## src/rtl/mode4_tree_sequencer.sv

```systemverilog
// Issue-side sequencer for the 4-lane FP reduction tree: buffer reads, aligned run strobes, acc clear, done.
// Optional cycle_cnt performance counter when MODE4_SEQ_PERF_EN is defined.
module mode4_tree_sequencer #(
  parameter int DATAWIDTH = 16,
  parameter int ADDR_W    = 8,
  parameter int LEN_W     = 8
) (
  input  logic                   clk,
  input  logic                   reset,
  input  logic                   start,
  input  logic [LEN_W-1:0]       vec_len,
  output logic                   rd_en,
  output logic [ADDR_W-1:0]      rd_addr,
  input  logic [4*DATAWIDTH-1:0] rd_data,
  output logic [DATAWIDTH-1:0]   inp0,
  output logic [DATAWIDTH-1:0]   inp1,
  output logic [DATAWIDTH-1:0]   inp2,
  output logic [DATAWIDTH-1:0]   inp3,
  output logic                   stage2_run,
  output logic                   stage1_run,
  output logic                   stage0_run,
  output logic                   acc_clr,
  output logic                   busy,
`ifdef MODE4_SEQ_PERF_EN
  output logic [15:0]            cycle_cnt,
`endif
  output logic                   done
);

  typedef enum logic [1:0] {IDLE, ISSUE, DRAIN, FIN} state_t;

  state_t                 state_q, state_d;
  logic [LEN_W-1:0]       cnt_q, cnt_d;
  logic [LEN_W-1:0]       len_q, len_d;
  logic [3:0]             sr_q;
  logic                   acc_clr_q;
  logic                   done_q;
  logic [DATAWIDTH-1:0]   inp0_q, inp1_q, inp2_q, inp3_q;
  logic                   accept;

  // The done cycle is already back in IDLE, so done_q blocks a same-cycle restart.
  assign accept = (state_q == IDLE) && !done_q && start;

  always_comb begin
    state_d = state_q;
    cnt_d   = cnt_q;
    len_d   = len_q;
    case (state_q)
      IDLE: begin
        if (accept) begin
          len_d   = vec_len;
          cnt_d   = '0;
          state_d = (vec_len == '0) ? FIN : ISSUE;
        end
      end
      ISSUE: begin
        if (cnt_q == len_q - LEN_W'(1)) begin
          cnt_d   = '0;
          state_d = DRAIN;
        end else begin
          cnt_d = cnt_q + LEN_W'(1);
        end
      end
      DRAIN: begin
        // Last stage1 strobe now; the final stage0 strobe lands in FIN, done one cycle later.
        if (sr_q[2] && !sr_q[1] && !sr_q[0]) state_d = FIN;
      end
      FIN:     state_d = IDLE;
      default: state_d = IDLE;
    endcase
  end

  always_ff @(posedge clk or posedge reset) begin
    if (reset) begin
      state_q   <= IDLE;
      cnt_q     <= '0;
      len_q     <= '0;
      sr_q      <= '0;
      acc_clr_q <= 1'b0;
      done_q    <= 1'b0;
      inp0_q    <= '0;
      inp1_q    <= '0;
      inp2_q    <= '0;
      inp3_q    <= '0;
    end else begin
      state_q   <= state_d;
      cnt_q     <= cnt_d;
      len_q     <= len_d;
      sr_q      <= {sr_q[2:0], rd_en};
      acc_clr_q <= accept;
      done_q    <= (state_q == FIN);
      if (sr_q[0]) begin
        inp0_q <= rd_data[0*DATAWIDTH +: DATAWIDTH];
        inp1_q <= rd_data[1*DATAWIDTH +: DATAWIDTH];
        inp2_q <= rd_data[2*DATAWIDTH +: DATAWIDTH];
        inp3_q <= rd_data[3*DATAWIDTH +: DATAWIDTH];
      end
    end
  end

`ifdef MODE4_SEQ_PERF_EN
  logic [15:0] cycle_cnt_q;

  always_ff @(posedge clk or posedge reset) begin
    if (reset) begin
      cycle_cnt_q <= '0;
    end else if (accept) begin
      cycle_cnt_q <= '0;
    end else if (busy && (cycle_cnt_q != 16'hFFFF)) begin
      cycle_cnt_q <= cycle_cnt_q + 16'd1;
    end
  end

  assign cycle_cnt = cycle_cnt_q;
`endif

  assign rd_en      = (state_q == ISSUE);
  assign rd_addr    = ADDR_W'(cnt_q);
  assign inp0       = inp0_q;
  assign inp1       = inp1_q;
  assign inp2       = inp2_q;
  assign inp3       = inp3_q;
  assign stage2_run = sr_q[1];
  assign stage1_run = sr_q[2];
  assign stage0_run = sr_q[3];
  assign acc_clr    = acc_clr_q;
  assign busy       = (state_q != IDLE) || done_q;
  assign done       = done_q;

endmodule

```

## config.mk

```make
export PLATFORM = asap7
export DESIGN_NAME = mode4_tree_sequencer
export DESIGN_NICKNAME = d
export VERILOG_FILES = /design/src/rtl/mode4_tree_sequencer.sv
export SDC_FILE = /design/constraint.sdc
export NUM_CORES = 1
export LEC_CHECK = 0
export ABC_AREA = 1
export BUFFER_PORTS_ARGS = -buffer_cell BUFx2_ASAP7_75t_R
export CAP_MARGIN = 20
export CORE_UTILIZATION = 56
export CORNER = BC
export CTS_CLUSTER_DIAMETER = 25
export DETAILED_ROUTE_END_ITERATION = 10
export PLACE_DENSITY_LB_ADDON = 0.08
export SETUP_SLACK_MARGIN = 15.0
export SLEW_MARGIN = 20
export SYNTH_ARGS = -nofsm -noshare
export SYNTH_HDL_FRONTEND = slang
export SYNTH_SLANG_ARGS = --single-unit
```

## constraint.sdc

```tcl
# times in ps, capacitances in fF
create_clock -name clk -period 647 [get_ports clk]
set_input_delay 32.35 -clock clk [delete_from_list [all_inputs] [get_ports clk]]
set_output_delay 32.35 -clock clk [all_outputs]
set_load 0.5 [all_outputs]
```

**After elaboration in Yosys (flattened, before gate mapping)**

Index checks and enable logic that the tools add are counted.

- Register bits after elaboration: 88
- Output and inout port bits: 79
- Word-level logic and storage cells: 42

- $add $sub $neg: 2
- Eq/ne operators: 7
- Multiplexer cells: 8
- Reductions and logical operators: 15

Operator list:

| kind | count |
|---|---|
| two-way mux 8 bit | 2 |
| case mux 8 bit (2 select lines) | 1 |
| adder 8 x 1 -> 8 bit, second input constant | 1 |
| == test 8 bit | 1 |
| zero test 8 bit | 1 |
| two-way mux 2 bit | 4 |
| case mux 2 bit (4 select lines) | 1 |
| subtractor 8 x 1 -> 8 bit, second input constant | 1 |
| == test 2 bit, second input constant | 2 |
| logical AND 1 bit | 4 |
| inequality test 2 bit, second input constant | 2 |
| AND reduction 2 bit | 2 |
| nonzero test 2 bit | 2 |
| zero test 1 bit | 3 |
| AND reduction 3 bit | 1 |
| == test 2 x 1 -> 1 bit, second input constant | 1 |
| zero test 2 bit | 1 |
| inequality test 2 x 1 -> 1 bit, second input constant | 1 |
| logical OR 1 bit | 1 |

**Depth between registers and ports, before layout**

Gate-level depths: netlist (run 1).

- Depth in word-level cells: 5
- Gate-level depth with buffers: 10
- Mapped depth without buffers: 10

**Worst setup path after synthesis (run 1)**

OpenSTA, ideal clock, no wires.

- Kind: reg-to-reg
- Start point: register len_q[0]
- End point: register cnt_q[0] (netlist: rd_addr[0])
- Setup time: 15.5 ps
- Arrival: 203.8 ps
- Required time: 631.5 ps
- Slack: 427.7 ps
- Stages on the path, launching flop included: 11
- Period minus slack after synthesis: 219.3 ps
- Path through: DFFASRHQNx1 NAND2x2 NOR2x2 NAND2x2 INVx2 NOR2x1 NOR2x1 OAI21x1 OR2x2 OAI21x1 AOI21x1

- Word-level cells in the longest chain between the ends: 4

Ends and longest elaborated chain:

| element | line | source |
|---|---|---|
| start, declared | 34 | `logic [LEN_W-1:0] len_q, len_d;` |
| start signal, assigned | 88 | `len_q <= len_d;` |
| subtractor 8 x 1 -> 8 bit | 57 | `if (cnt_q == len_q - LEN_W'(1)) begin` |
| == test 8 bit | 57 |  |
| two-way mux 8 bit | 57 |  |
| case mux 8 bit (2 select lines) | 48 | `case (state_q)` |
| end signal, assigned | 87 | `cnt_q <= cnt_d;` |
| end, declared | 33 | `logic [LEN_W-1:0] cnt_q, cnt_d;` |

Every way passes these cells.
A chain may end at the register's enable or synchronous reset.

==> Flow_metrics.wiki, run 1 <==
{| class="wikitable"
! Metric !! Value
|-
| Area of the core || 106 µm²
|-
| Wire length of the first global-routing pass || 2000 µm
|-
| Final hold violation count || 0
|-
| Average size of a mapped cell || 0.144 µm²
|-
| Post-synthesis compound-gate area fraction || 15.4%
|-
| Diode insertion count for antenna repair || 0
|-
| Die area || 153 µm²
|-
| Post-CTS Setup Bufs || 0
|-
| Cell Pwr Density || 12,200 nW/µm²
|-
| Number of fill cells || 471
|-
| Adder and majority cell fraction of the synthesized area || 0%
|-
| Largest fanout on the critical path || 54
|-
| Ports placed on the boundary || 154
|-
| Maximum number of pins on one net before global-route repair || 77
|-
| Part of the Yosys area used for sequential elements || 55.3%
|-
| Placer's final routability congestion estimate || 0.560
|-
| Via count of the first global-routing pass || 4,572
|-
| DRC || 0
|-
| Average wire per standard cell || 1.57 µm
|-
| Slew at the pin closest to its max-slew limit || 133 ps
|-
| Post-synthesis register bit count || 88
|-
| Insertion delay of the later-clocked pin in the worst-skew pair || 49 ps
|-
| Xor-xnor portion of the synthesized cell area || 2.92%
|-
| Count of non-filler cells in the finished layout || 849
|-
| H-Tree Depth || 3
|-
| Startpoint kind of the worst setup timing path || register
|-
| Maximum clock insertion buffer count || 2
|-
| Final Net Count || 843
|-
| Syn Std Cell Area || 60.3 µm²
|-
| Wire length on M4 || 148 µm
|-
| Run status || finished clean
|-
| Clock-pin transition on the worst setup and hold timing paths || 32 ps
|-
| Count of endpoints failing setup in the final report || 0
|-
| Post-layout minimum cycle time || 253 ps
|-
| Number of buffers added on ports || 153
|-
| Worst endpoint data arrival time || 299 ps
|-
| Vertical die dimension || 12.4 µm
|-
| Dominant combinational cell family by area after synthesis || simple AND/OR/NAND/NOR gates
|-
| Worst slew margin || 58.3%
|-
| Part of the cycle the worst path needs || 39.1%
|-
| FMAX || 3.95 GHz
|-
| Final core occ || 81.8%
|-
| Total global routing track utilization || 10.1%
|-
| Core Rows || 38
|-
| RSZ-0062 raised after global routing || no
|-
| Peak supply drop || 4.93 mV
|-
| Clock tree root driver cell || BUFx2_ASAP7_75t_R
|-
| Post-CTS Resized || 0
|-
| DRT antenna net count || 0
|-
| # clock sinks || 88
|-
| Top cell type by total area after synthesis || DFFASRHQNx1_ASAP7_75t_R
|-
| Clock buffers created by TritonCTS || 9
|-
| Leftover overflow at the end of global routing || 0
|-
| Starting density of the core || 57.0%
|-
| Ratio of cells with drive above 1 in the final layout || 40.8%
|-
| Required time reported for the critical path endpoint || 693 ps
|-
| DP Wirelength || 876 µm
|-
| Fraction of post-synthesis cell area in the top cell type by area || 55.3%
|-
| First-iteration detailed-routing DRC count || 105
|-
| Yosys warning total || 1
|-
| Area of the multi-input gates || 21.7 µm²
|-
| List of most frequent post-synthesis cells || INVx1_ASAP7_75t_R (90), DFFASRHQNx1_ASAP7_75t_R (88), NOR2x1_ASAP7_75t_R (79)
|-
| Register area || 33.4 µm²
|-
| M3 Routed Length || 673 µm
|-
| Number of placed instances, taps included || 719
|-
| Final-layout setup total negative slack || 0 ps
|-
| Count of pins over their slew limit || 0
|-
| Horizontal die dimension || 12.4 µm
|-
| Async SR Flop Fraction || 100%
|-
| Critical Setup Path Class || reg -> reg
|-
| Most frequently used cell type in the post-synthesis netlist || INVx1_ASAP7_75t_R
|-
| Layout overhead on the synthesized area || 43.5%
|-
| Vias post-DR || 4,811
|-
| Gate Count Post-Synth || 418
|-
| Max-Cap Viols || 0
|-
| Routed wire length || 1330 µm
|-
| Drt via density || 5.67
|-
| Crit. End Element || register
|-
| Simple logic cell fraction of the synthesized area || 17.6%
|-
| CTS tree || built
|-
| Final worst hold slack || 2.32 ps
|-
| Top area cells in the synthesized netlist || DFFASRHQNx1_ASAP7_75t_R (55%), NOR2x1_ASAP7_75t_R (11%), AO21x1_ASAP7_75t_R (11%)
|-
| Most frequently used flop master after synthesis || DFFASRHQNx1_ASAP7_75t_R
|-
| Detailed-router iteration count before antenna repair || 4
|-
| Total leakage power || 0.0384 µW
|-
| Library cells used by synthesis || 25
|-
| Setup clock skew after layout || 4.67 ps
|-
| WL M2 || 414 µm
|-
| Classification of the worst-slack hold path || in -> async
|}
sequential cells by signal, summed over array words and instances (netlist names):
name,cells
state_q,2
rd_addr,8
inp3,16
inp1,16
inp0,16
sr_q,4
inp2,16
len_q,8
acc_clr,1
done,1
final timing paths:
| kind | from | to | slack [ps] | depth (start not counted) |
|---|---|---|---|---|
| setup / recovery | sr_q[0] | inp3[1] | 394 | 5 |
| hold / removal | reset | inp3[3] | 2 | 2 |
| setup reg to reg | sr_q[0] | inp3[1] | 394 | 5 |
| hold reg to reg | sr_q[1] | sr_q[2] | 35 | 1 |
| max in group asynchronous | reset | inp2[14] | 533 | 3 |
| min in group clk | rd_data[7] | inp0[7] | 3 | 3 |
cell type report:
class | instances | share of cell area (%)
sequential | 88 | 38.5
multi-input combinational | 221 | 25.0
timing repair buffer | 269 | 23.0
inverter | 91 | 4.67
tie | 88 | 4.45
tap | 76 | 2.56
clock buffer | 11 | 1.23
clock inverter | 5 | 0.539
per-stage QoR:
step	setup slack [ps]	cell area [µm²]	total power, µW
final	394	86.6	1060
after CTS	400	83.3	1040
after global placement	408	76.5	913
after detailed placement	403	76.5	921
after floorplan	428	64.1	789
after global routing	395	86.6	1090
power breakdown:
group,leakage [µW],internal [µW],switching [µW]
Combinational,0.0273,269,252
Clock,0.00113,42.5,75.0
Sequential,0.00999,333,84.3
Total,0.0384,644,411
cell usage in the layout, fill, tap and decap left out, drive strengths merged, types with 2 or more instances in the layout:
cell type and n:
NAND2 12, NOR3 3, AOI21 11, BUF 280, TIEHI 88, AND3 4, AO21 74, OR2 3
NAND3 2, NOR2 80, XOR2 11, INV 96, DFFASRHQN 88, OAI21 10, AND2 5
kinds of logic (layout without fill, tap and decap cells):
logic type	after synthesis	after routing
compound gates	98	98
xor+xnor	11	11
buf+inv	108	376
simple gates	112	112
flops	88	88
other cells	1	88
timing repair:
item	4_1_cts	5_1_grt
endpoints found under the hold margin	72	41
hold buffers	72	41
endpoints found under the setup margin	0	0
critical path: stages, from the launching register on:
cell                     delay (ps)
DFFASRHQNx1_ASAP7_75t_R          54
INVx3_ASAP7_75t_R                31
BUFx16f_ASAP7_75t_R              29
BUFx3_ASAP7_75t_R                57
NOR2x1_ASAP7_75t_R               18
AO21x1_ASAP7_75t_R               19
per-layer routing:
layer	vias up	track usage [%]	part of all wire (%)
M4	103	4.42	11
M2	2500	20.0	31
M5	0	5.31	7.1
M6	0	0	0
M3	332	20.2	51
M1	1876	-	-
M7	-	0	0
Note: power is estimated with default switching activity, not from simulation.
==> inputs of run 2 (changes only) <==
--- a/config.mk
+++ b/config.mk
@@ -8,7 +8,7 @@
 export ABC_AREA = 1
 export BUFFER_PORTS_ARGS = -buffer_cell BUFx2_ASAP7_75t_R
 export CAP_MARGIN = 20
-export CORE_UTILIZATION = 56
+export CORE_UTILIZATION = 52
 export CORNER = BC
 export CTS_CLUSTER_DIAMETER = 25
 export DETAILED_ROUTE_END_ITERATION = 10
==> constraint.sdc (replaced) <==
# times in ps, capacitances in fF
create_clock -name clk -period 240 [get_ports clk]
set_input_delay 12 -clock clk [delete_from_list [all_inputs] [get_ports clk]]
set_output_delay 12 -clock clk [all_outputs]
set_load 0.5 [all_outputs]
==> run 2 against run 1 <==
Worst setup slack worse by 370 ps. Register-to-register slack worse by 370 ps. Maximum frequency is 15% higher. First-iteration DRC count is 69% higher. Cell area is 10% higher. Utilization is 3.1 points higher. Sequential power grew to 2.7 times the previous value. Sequential share of layout area is 3.6 points lower. Worst hold slack worse by 0.30 ps. Combinational power grew to 3.5 times the previous value. Critical endpoint is now rd_addr[1]. Largest power group unchanged.
==> Flow_metrics.wiki, run 2 (synthesis results as in run 1) <==
{| class="wikitable"
! Metric !! Value
|-
| DRC || 0
|-
| Startpoint kind of the worst setup timing path || register
|-
| Insertion delay of the later-clocked pin in the worst-skew pair || 48 ps
|-
| CP Capture Point || rd_addr[1]
|-
| Crit-path max cell delay || 52 ps
|-
| Diode insertion count for antenna repair || 0
|-
| Vertical die dimension || 12.8 µm
|-
| Crit Reg-Reg Endpoint || rd_addr[1]
|-
| Slew at the pin closest to its max-slew limit || 108 ps
|-
| Cell area after placement || 77.4 µm²
|-
| Clock buffers created by TritonCTS || 9
|-
| Peak supply drop || 17.1 mV
|-
| Clock tree root driver cell || BUFx4_ASAP7_75t_R
|-
| # clock sinks || 88
|-
| Count of pins over their slew limit || 0
|-
| H-Tree Depth || 3
|-
| Core Rows || 39
|-
| Drt via density || 5.79
|-
| Horizontal die dimension || 12.8 µm
|-
| Depth of the most critical reg-to-reg path || 11
|-
| Post-CTS Resized || 0
|-
| First-iteration detailed-routing DRC count || 177
|-
| Final hold violation count || 0
|-
| Crit. End Element || register
|-
| Minimum setup slack among reg-to-reg paths || 21 ps
|-
| Final-layout setup total negative slack || 0 ps
|-
| Cell depth of the worst setup path || 11
|-
| Layout overhead on the synthesized area || 58.4%
|-
| Cell Pwr Density || 34,300 nW/µm²
|-
| Largest fanout on the critical path || 9
|-
| Total leakage power || 0.0440 µW
|-
| Ports placed on the boundary || 154
|-
| DP Wirelength || 929 µm
|-
| Final Net Count || 958
|-
| Average wire per standard cell || 1.72 µm
|-
| Maximum clock insertion buffer count || 2
|-
| Total global routing track utilization || 11.3%
|-
| Post-layout minimum cycle time || 219 ps
|-
| Die area || 163 µm²
|-
| FMAX || 4.56 GHz
|-
| Power, Total || 3280 µW
|-
| RSZ-0062 raised after global routing || no
|-
| Required time reported for the critical path endpoint || 274 ps
|-
| Leading cell types in the layout, fill and taps excluded || BUFx2_ASAP7_75t_R (368), INVx1_ASAP7_75t_R (88), DFFASRHQNx1_ASAP7_75t_R (88), TIEHIx1_ASAP7_75t_R (88), NOR2x1_ASAP7_75t_R (79)
|-
| Setup clock skew after layout || 3.20 ps
|-
| Via count of the first global-routing pass || 5,120
|-
| Area of the multi-input gates || 21.7 µm²
|-
| Max-Cap Viols || 0
|-
| Buf+Inv Stages, Crit Path || 2
|-
| Maximum number of pins on one net before global-route repair || 39
|-
| Most frequent standard cell in the layout excluding fill and tap cells || BUFx2_ASAP7_75t_R
|-
| Cell-by-cell trace of the critical path || NAND2x2, NOR2x2, NAND2x2, INVx2, NOR2x1, NOR2x1, OAI21x1, OR2x2, OAI21x1, BUFx6f, AOI21x1
|-
| Worst endpoint data arrival time || 254 ps
|-
| Final core occ || 84.9%
|-
| Classification of the worst-slack hold path || in -> reg
|-
| Run status || finished clean
|-
| Post-Layout Inst Area || 95.5 µm²
|-
| Dominant delay contributor by cell family on the critical path || simple AND/OR/NAND/NOR gates
|-
| Vias post-DR || 5,593
|-
| Cell with the biggest individual delay on the critical path || DFFASRHQNx1_ASAP7_75t_R
|-
| Worst R2R Start || len_q[0]
|-
| Worst slew margin || 66.3%
|-
| Area of the core || 113 µm²
|-
| Wire length of the first global-routing pass || 2390 µm
|-
| Ratio of cells with drive above 1 in the final layout || 48.4%
|-
| Clock-pin transition on the worst setup and hold timing paths || 20 ps
|-
| Number of fill cells || 425
|-
| Source of the critical timing path || len_q[0]
|-
| Number of buffers added on ports || 153
|-
| DRT antenna net count || 0
|-
| Register area || 33.4 µm²
|-
| Routed wire length || 1660 µm
|-
| CTS tree || built
|-
| Count of endpoints failing setup in the final report || 0
|-
| Starting density of the core || 53.6%
|-
| Part of the cycle the worst path needs || 91.3%
|-
| Placer's final routability congestion estimate || 0.541
|-
| Detailed-router iteration count before antenna repair || 4
|-
| Leftover overflow at the end of global routing || 0
|-
| Critical Setup Path Class || reg -> reg
|}
-- run 2: cell types whose count changed in the layout (fill, tap and decap cells not counted), sizes merged --
cell	previous run	this run
BUF	280	396
INV	96	95
-- run 2: metrics by stage --
stage	instances	hold slack, ps	setup WS, ps
finish	966	2.02	20.9
floorplan	505	14.3	20.7
detailed placement	728	26.0	13.3
CTS	897	-26.4	20.1
global placement	728	25.8	16.7
global route	966	0.721	15.5
-- run 2: layout make-up --
type                       instances  area share (%)
clock buffer                      12            1.51
clock inverter                     4           0.336
inverter                          91            4.23
multi-input combinational        221            22.7
sequential                        88            34.9
tap                               78            2.38
tie                               88            4.03
timing repair buffer             384            29.9
-- run 2: repair_timing --
action | 4_1_cts | 5_1_grt
setup buffers | 3 | 4
pin swaps | 1 | 1
setup endpoints to repair | 9 | 9
cloned | 0 | 0
endpoints found under the hold margin | 100 | 50
hold buffers | 150 | 65
-- run 2: worst min path at each step --
stage                start       end  slack [ps]  cells after the start
2_1_floorplan  rd_data[26]  inp1[10]          14                      1
3_3_place_gp   rd_data[49]   inp3[1]          26                      2
3_5_place_dp   rd_data[59]  inp3[11]          26                      2
4_1_cts        rd_data[22]   inp1[6]         -26                      2
5_1_grt         vec_len[0]  len_q[0]         0.7                      4
6_report        vec_len[0]  len_q[0]           2                      4
-- run 2: metal layers --
layer  routed length [µm]  global-route usage [%]  up-vias
M7                      0                       0        -
M4                    204                    4.13      107
M2                    485                    22.9     2902
M6                      0                       0        0
M1                      -                       -     2106
M3                    886                    23.7      478
M5                     88                    4.92        0
-- run 2: worst register-to-register path: cells and delay by family (launching register included) --
family | cells | stage delay [ps]
compound gates | 3 | 33
buf+inv | 2 | 29
flops | 1 | 52
simple gates | 6 | 91
-- run 2: report_power, final --
part           internal, µW  leakage, µW  total, µW  switching [µW]
sequential              899      0.00999       1130             229
combinational           994       0.0327       1800             808
clock                   156      0.00137        351             195
==> inputs of run 3 (changes only) <==
--- a/config.mk
+++ b/config.mk
@@ -12,7 +12,7 @@
 export CORNER = BC
 export CTS_CLUSTER_DIAMETER = 25
 export DETAILED_ROUTE_END_ITERATION = 10
-export PLACE_DENSITY_LB_ADDON = 0.08
+export PLACE_DENSITY_LB_ADDON = 0.05
 export SETUP_SLACK_MARGIN = 15.0
 export SLEW_MARGIN = 20
 export SYNTH_ARGS = -nofsm -noshare
==> run 3 against run 2 <==
Combinational power about the same. Final cell count increased by 0.41%. Critical path depth unchanged. Register-to-register slack improved by 2 ps. Via count increased by 0.20%.
==> Flow_metrics.wiki, run 3 (synthesis results as in run 1) <==
{| class="wikitable"
! Metric !! Value
|-
| Run status || finished clean
|-
| Source of the critical timing path || len_q[0]
|-
| Layout overhead on the synthesized area || 59.5%
|-
| Insertion delay of the later-clocked pin in the worst-skew pair || 48 ps
|-
| M3 Usage GRT || 23.7%
|-
| Minimum setup slack among reg-to-reg paths || 23 ps
|-
| Dominant delay contributor by cell family on the critical path || simple AND/OR/NAND/NOR gates
|-
| Post-Layout Inst Area || 96.2 µm²
|-
| DRT antenna net count || 0
|-
| Final Net Count || 962
|-
| Cell-by-cell trace of the critical path || NAND2x2, NOR2x2, NAND2x2, INVx2, NOR2x1, NOR2x1, OAI21x1, OR2x2, OAI21x1, BUFx6f, AOI21x1
|-
| Cell Pwr Density || 34,500 nW/µm²
|-
| Cell area after placement || 77.6 µm²
|-
| Final worst hold slack || 2.81 ps
|-
| Most heavily used metal layer in global routing || M3
|-
| Average wire per standard cell || 1.70 µm
|-
| Via count of the first global-routing pass || 5,009
|-
| Buf+Inv Stages, Crit Path || 2
|-
| Part of the cycle the worst path needs || 90.6%
|-
| Post-CTS Resized || 0
|-
| Required time reported for the critical path endpoint || 274 ps
|-
| Post-layout minimum cycle time || 217 ps
|-
| Vertical die dimension || 12.8 µm
|-
| M4 global-route usage || 4.71%
|-
| Starting density of the core || 53.6%
|-
| Critical Setup Path Class || reg -> reg
|-
| Vias post-DR || 5,604
|-
| Count of endpoints failing setup in the final report || 0
|-
| RSZ-0062 raised after global routing || no
|-
| CTS tree || built
|-
| Detailed-router iteration count before antenna repair || 5
|-
| Crit-path max cell delay || 57 ps
|-
| Crit Reg-Reg Endpoint || rd_addr[0]
|-
| M2 Track Usage GR || 23.5%
|-
| Worst Min Path Start || vec_len[1]
|-
| Crit. End Element || register
|-
| Drt via density || 5.78
|-
| Net Sw Frac || 37.1%
|-
| Classification of the worst-slack hold path || in -> reg
|-
| Maximum number of pins on one net before global-route repair || 57
|-
| Clock tree root driver cell || BUFx4_ASAP7_75t_R
|-
| Placer's final routability congestion estimate || 0.559
|-
| Combinational share of power || 54.8%
|-
| Final hold violation count || 0
|-
| P_int || 2090 µW
|-
| Setup clock skew after layout || 3.16 ps
|-
| Startpoint kind of the worst setup timing path || register
|-
| Ports placed on the boundary || 154
|-
| Cell with the biggest individual delay on the critical path || DFFASRHQNx1_ASAP7_75t_R
|-
| Largest fanout on the critical path || 9
|-
| First-iteration detailed-routing DRC count || 97
|-
| Leading cell types in the layout, fill and taps excluded || BUFx2_ASAP7_75t_R (372), INVx1_ASAP7_75t_R (88), DFFASRHQNx1_ASAP7_75t_R (88), TIEHIx1_ASAP7_75t_R (88), NOR2x1_ASAP7_75t_R (79)
|-
| Clock network fraction of design power || 11.4%
|-
| Net switching power figure || 1230 µW
|-
| Dpl ws || 14.9 ps
|-
| Slew at the pin closest to its max-slew limit || 142 ps
|-
| DP Wirelength || 913 µm
|-
| Area of the core || 113 µm²
|-
| Horizontal die dimension || 12.8 µm
|-
| Depth of the most critical reg-to-reg path || 11
|-
| Total leakage power || 0.0447 µW
|-
| Worst endpoint data arrival time || 252 ps
|-
| Clock buffers created by TritonCTS || 9
|-
| Clock-pin transition on the worst setup and hold timing paths || 20 ps
|-
| Count of pins over their slew limit || 0
|-
| Final-layout setup total negative slack || 0 ps
|-
| # clock sinks || 88
|-
| FMAX || 4.60 GHz
|-
| Endpoint with the worst hold slack || len_q[1]
|-
| Diode insertion count for antenna repair || 0
|-
| WHS Path Cells || 4
|-
| Worst R2R Start || len_q[0]
|-
| Max-Cap Viols || 0
|-
| Routed wire length || 1650 µm
|-
| Wire length of the first global-routing pass || 2410 µm
|-
| Number of buffers added on ports || 153
|-
| Most frequent standard cell in the layout excluding fill and tap cells || BUFx2_ASAP7_75t_R
|-
| Maximum clock insertion buffer count || 2
|-
| Peak supply drop || 17.1 mV
|-
| Core Rows || 39
|-
| Number of fill cells || 440
|-
| H-Tree Depth || 3
|-
| Leftover overflow at the end of global routing || 0
|-
| Power, Total || 3320 µW
|-
| Worst slew margin || 55.5%
|-
| Total global routing track utilization || 11.5%
|-
| DRC || 0
|-
| Sequential power share || 33.9%
|-
| Ratio of cells with drive above 1 in the final layout || 48.7%
|-
| Die area || 163 µm²
|-
| Setup WS post-layout || 22.6 ps
|}
[run 3: cell type report]
class	count	area, µm²	share of cell area, %
Sequential cell	88	33.4	34.7
Timing Repair Buffer	388	29.1	30.3
Multi-Input combinational cell	221	21.7	22.5
Inverter	91	4.04	4.20
Tie cell	88	3.85	4.00
Tap cell	78	2.27	2.36
Clock buffer	13	1.63	1.70
Clock inverter	3	0.262	0.273
[run 3: power groups by stage]
stage | combinational [µW] | clock, µW | sequential [µW]
CTS | 1630 | 375 | 1120
floorplan | 1020 | 0 | 1110
global route | 1900 | 392 | 1140
detailed placement | 1380 | 0 | 1130
finish | 1820 | 377 | 1130
global placement | 1370 | 0 | 1130
[run 3: worst register-to-register path, delay by kind of cell (launching register included)]
kind            cells  stage delay (ps)
compound gates      3               34
buf+inv             2               28
flops               1               57
simple gates        6               85
[run 3: what timing repair did]
item / 4_1_cts / 5_1_grt
pin swaps: 1 / 3
setup buffers: 1 / 8
endpoints found under the setup margin: 9 / 9
endpoints found under the hold margin: 110 / 58
hold buffers: 150 / 68
[run 3: worst max-delay path by stage]
stage / end / slack (ps) / cells after the start
5_1_grt: rd_addr[0] / 16 / 11
6_report: rd_addr[0] / 23 / 11
3_3_place_gp: state_q[0] / 18 / 10
4_1_cts: rd_addr[3] / 19 / 11
3_5_place_dp: state_q[0] / 15 / 10
2_1_floorplan: rd_addr[0] / 21 / 10
[run 3: through the flow]
step	utilization [%]	std cells
2_1_floorplan	-	505
3_3_place_gp	68.9	727
3_5_place_dp	68.9	727
4_1_cts	80.4	894
5_1_grt	85.5	970
6_report	85.5	970
[run 3: layer usage]
layer  vias up  share of wire (%)  wire, µm
M1        2114                  -         -
M2        2923                 30       494
M3         469                 51       843
M4          98                 13       220
M5           0                5.3        88
M6           0                  0         0
M7           -                  0         0
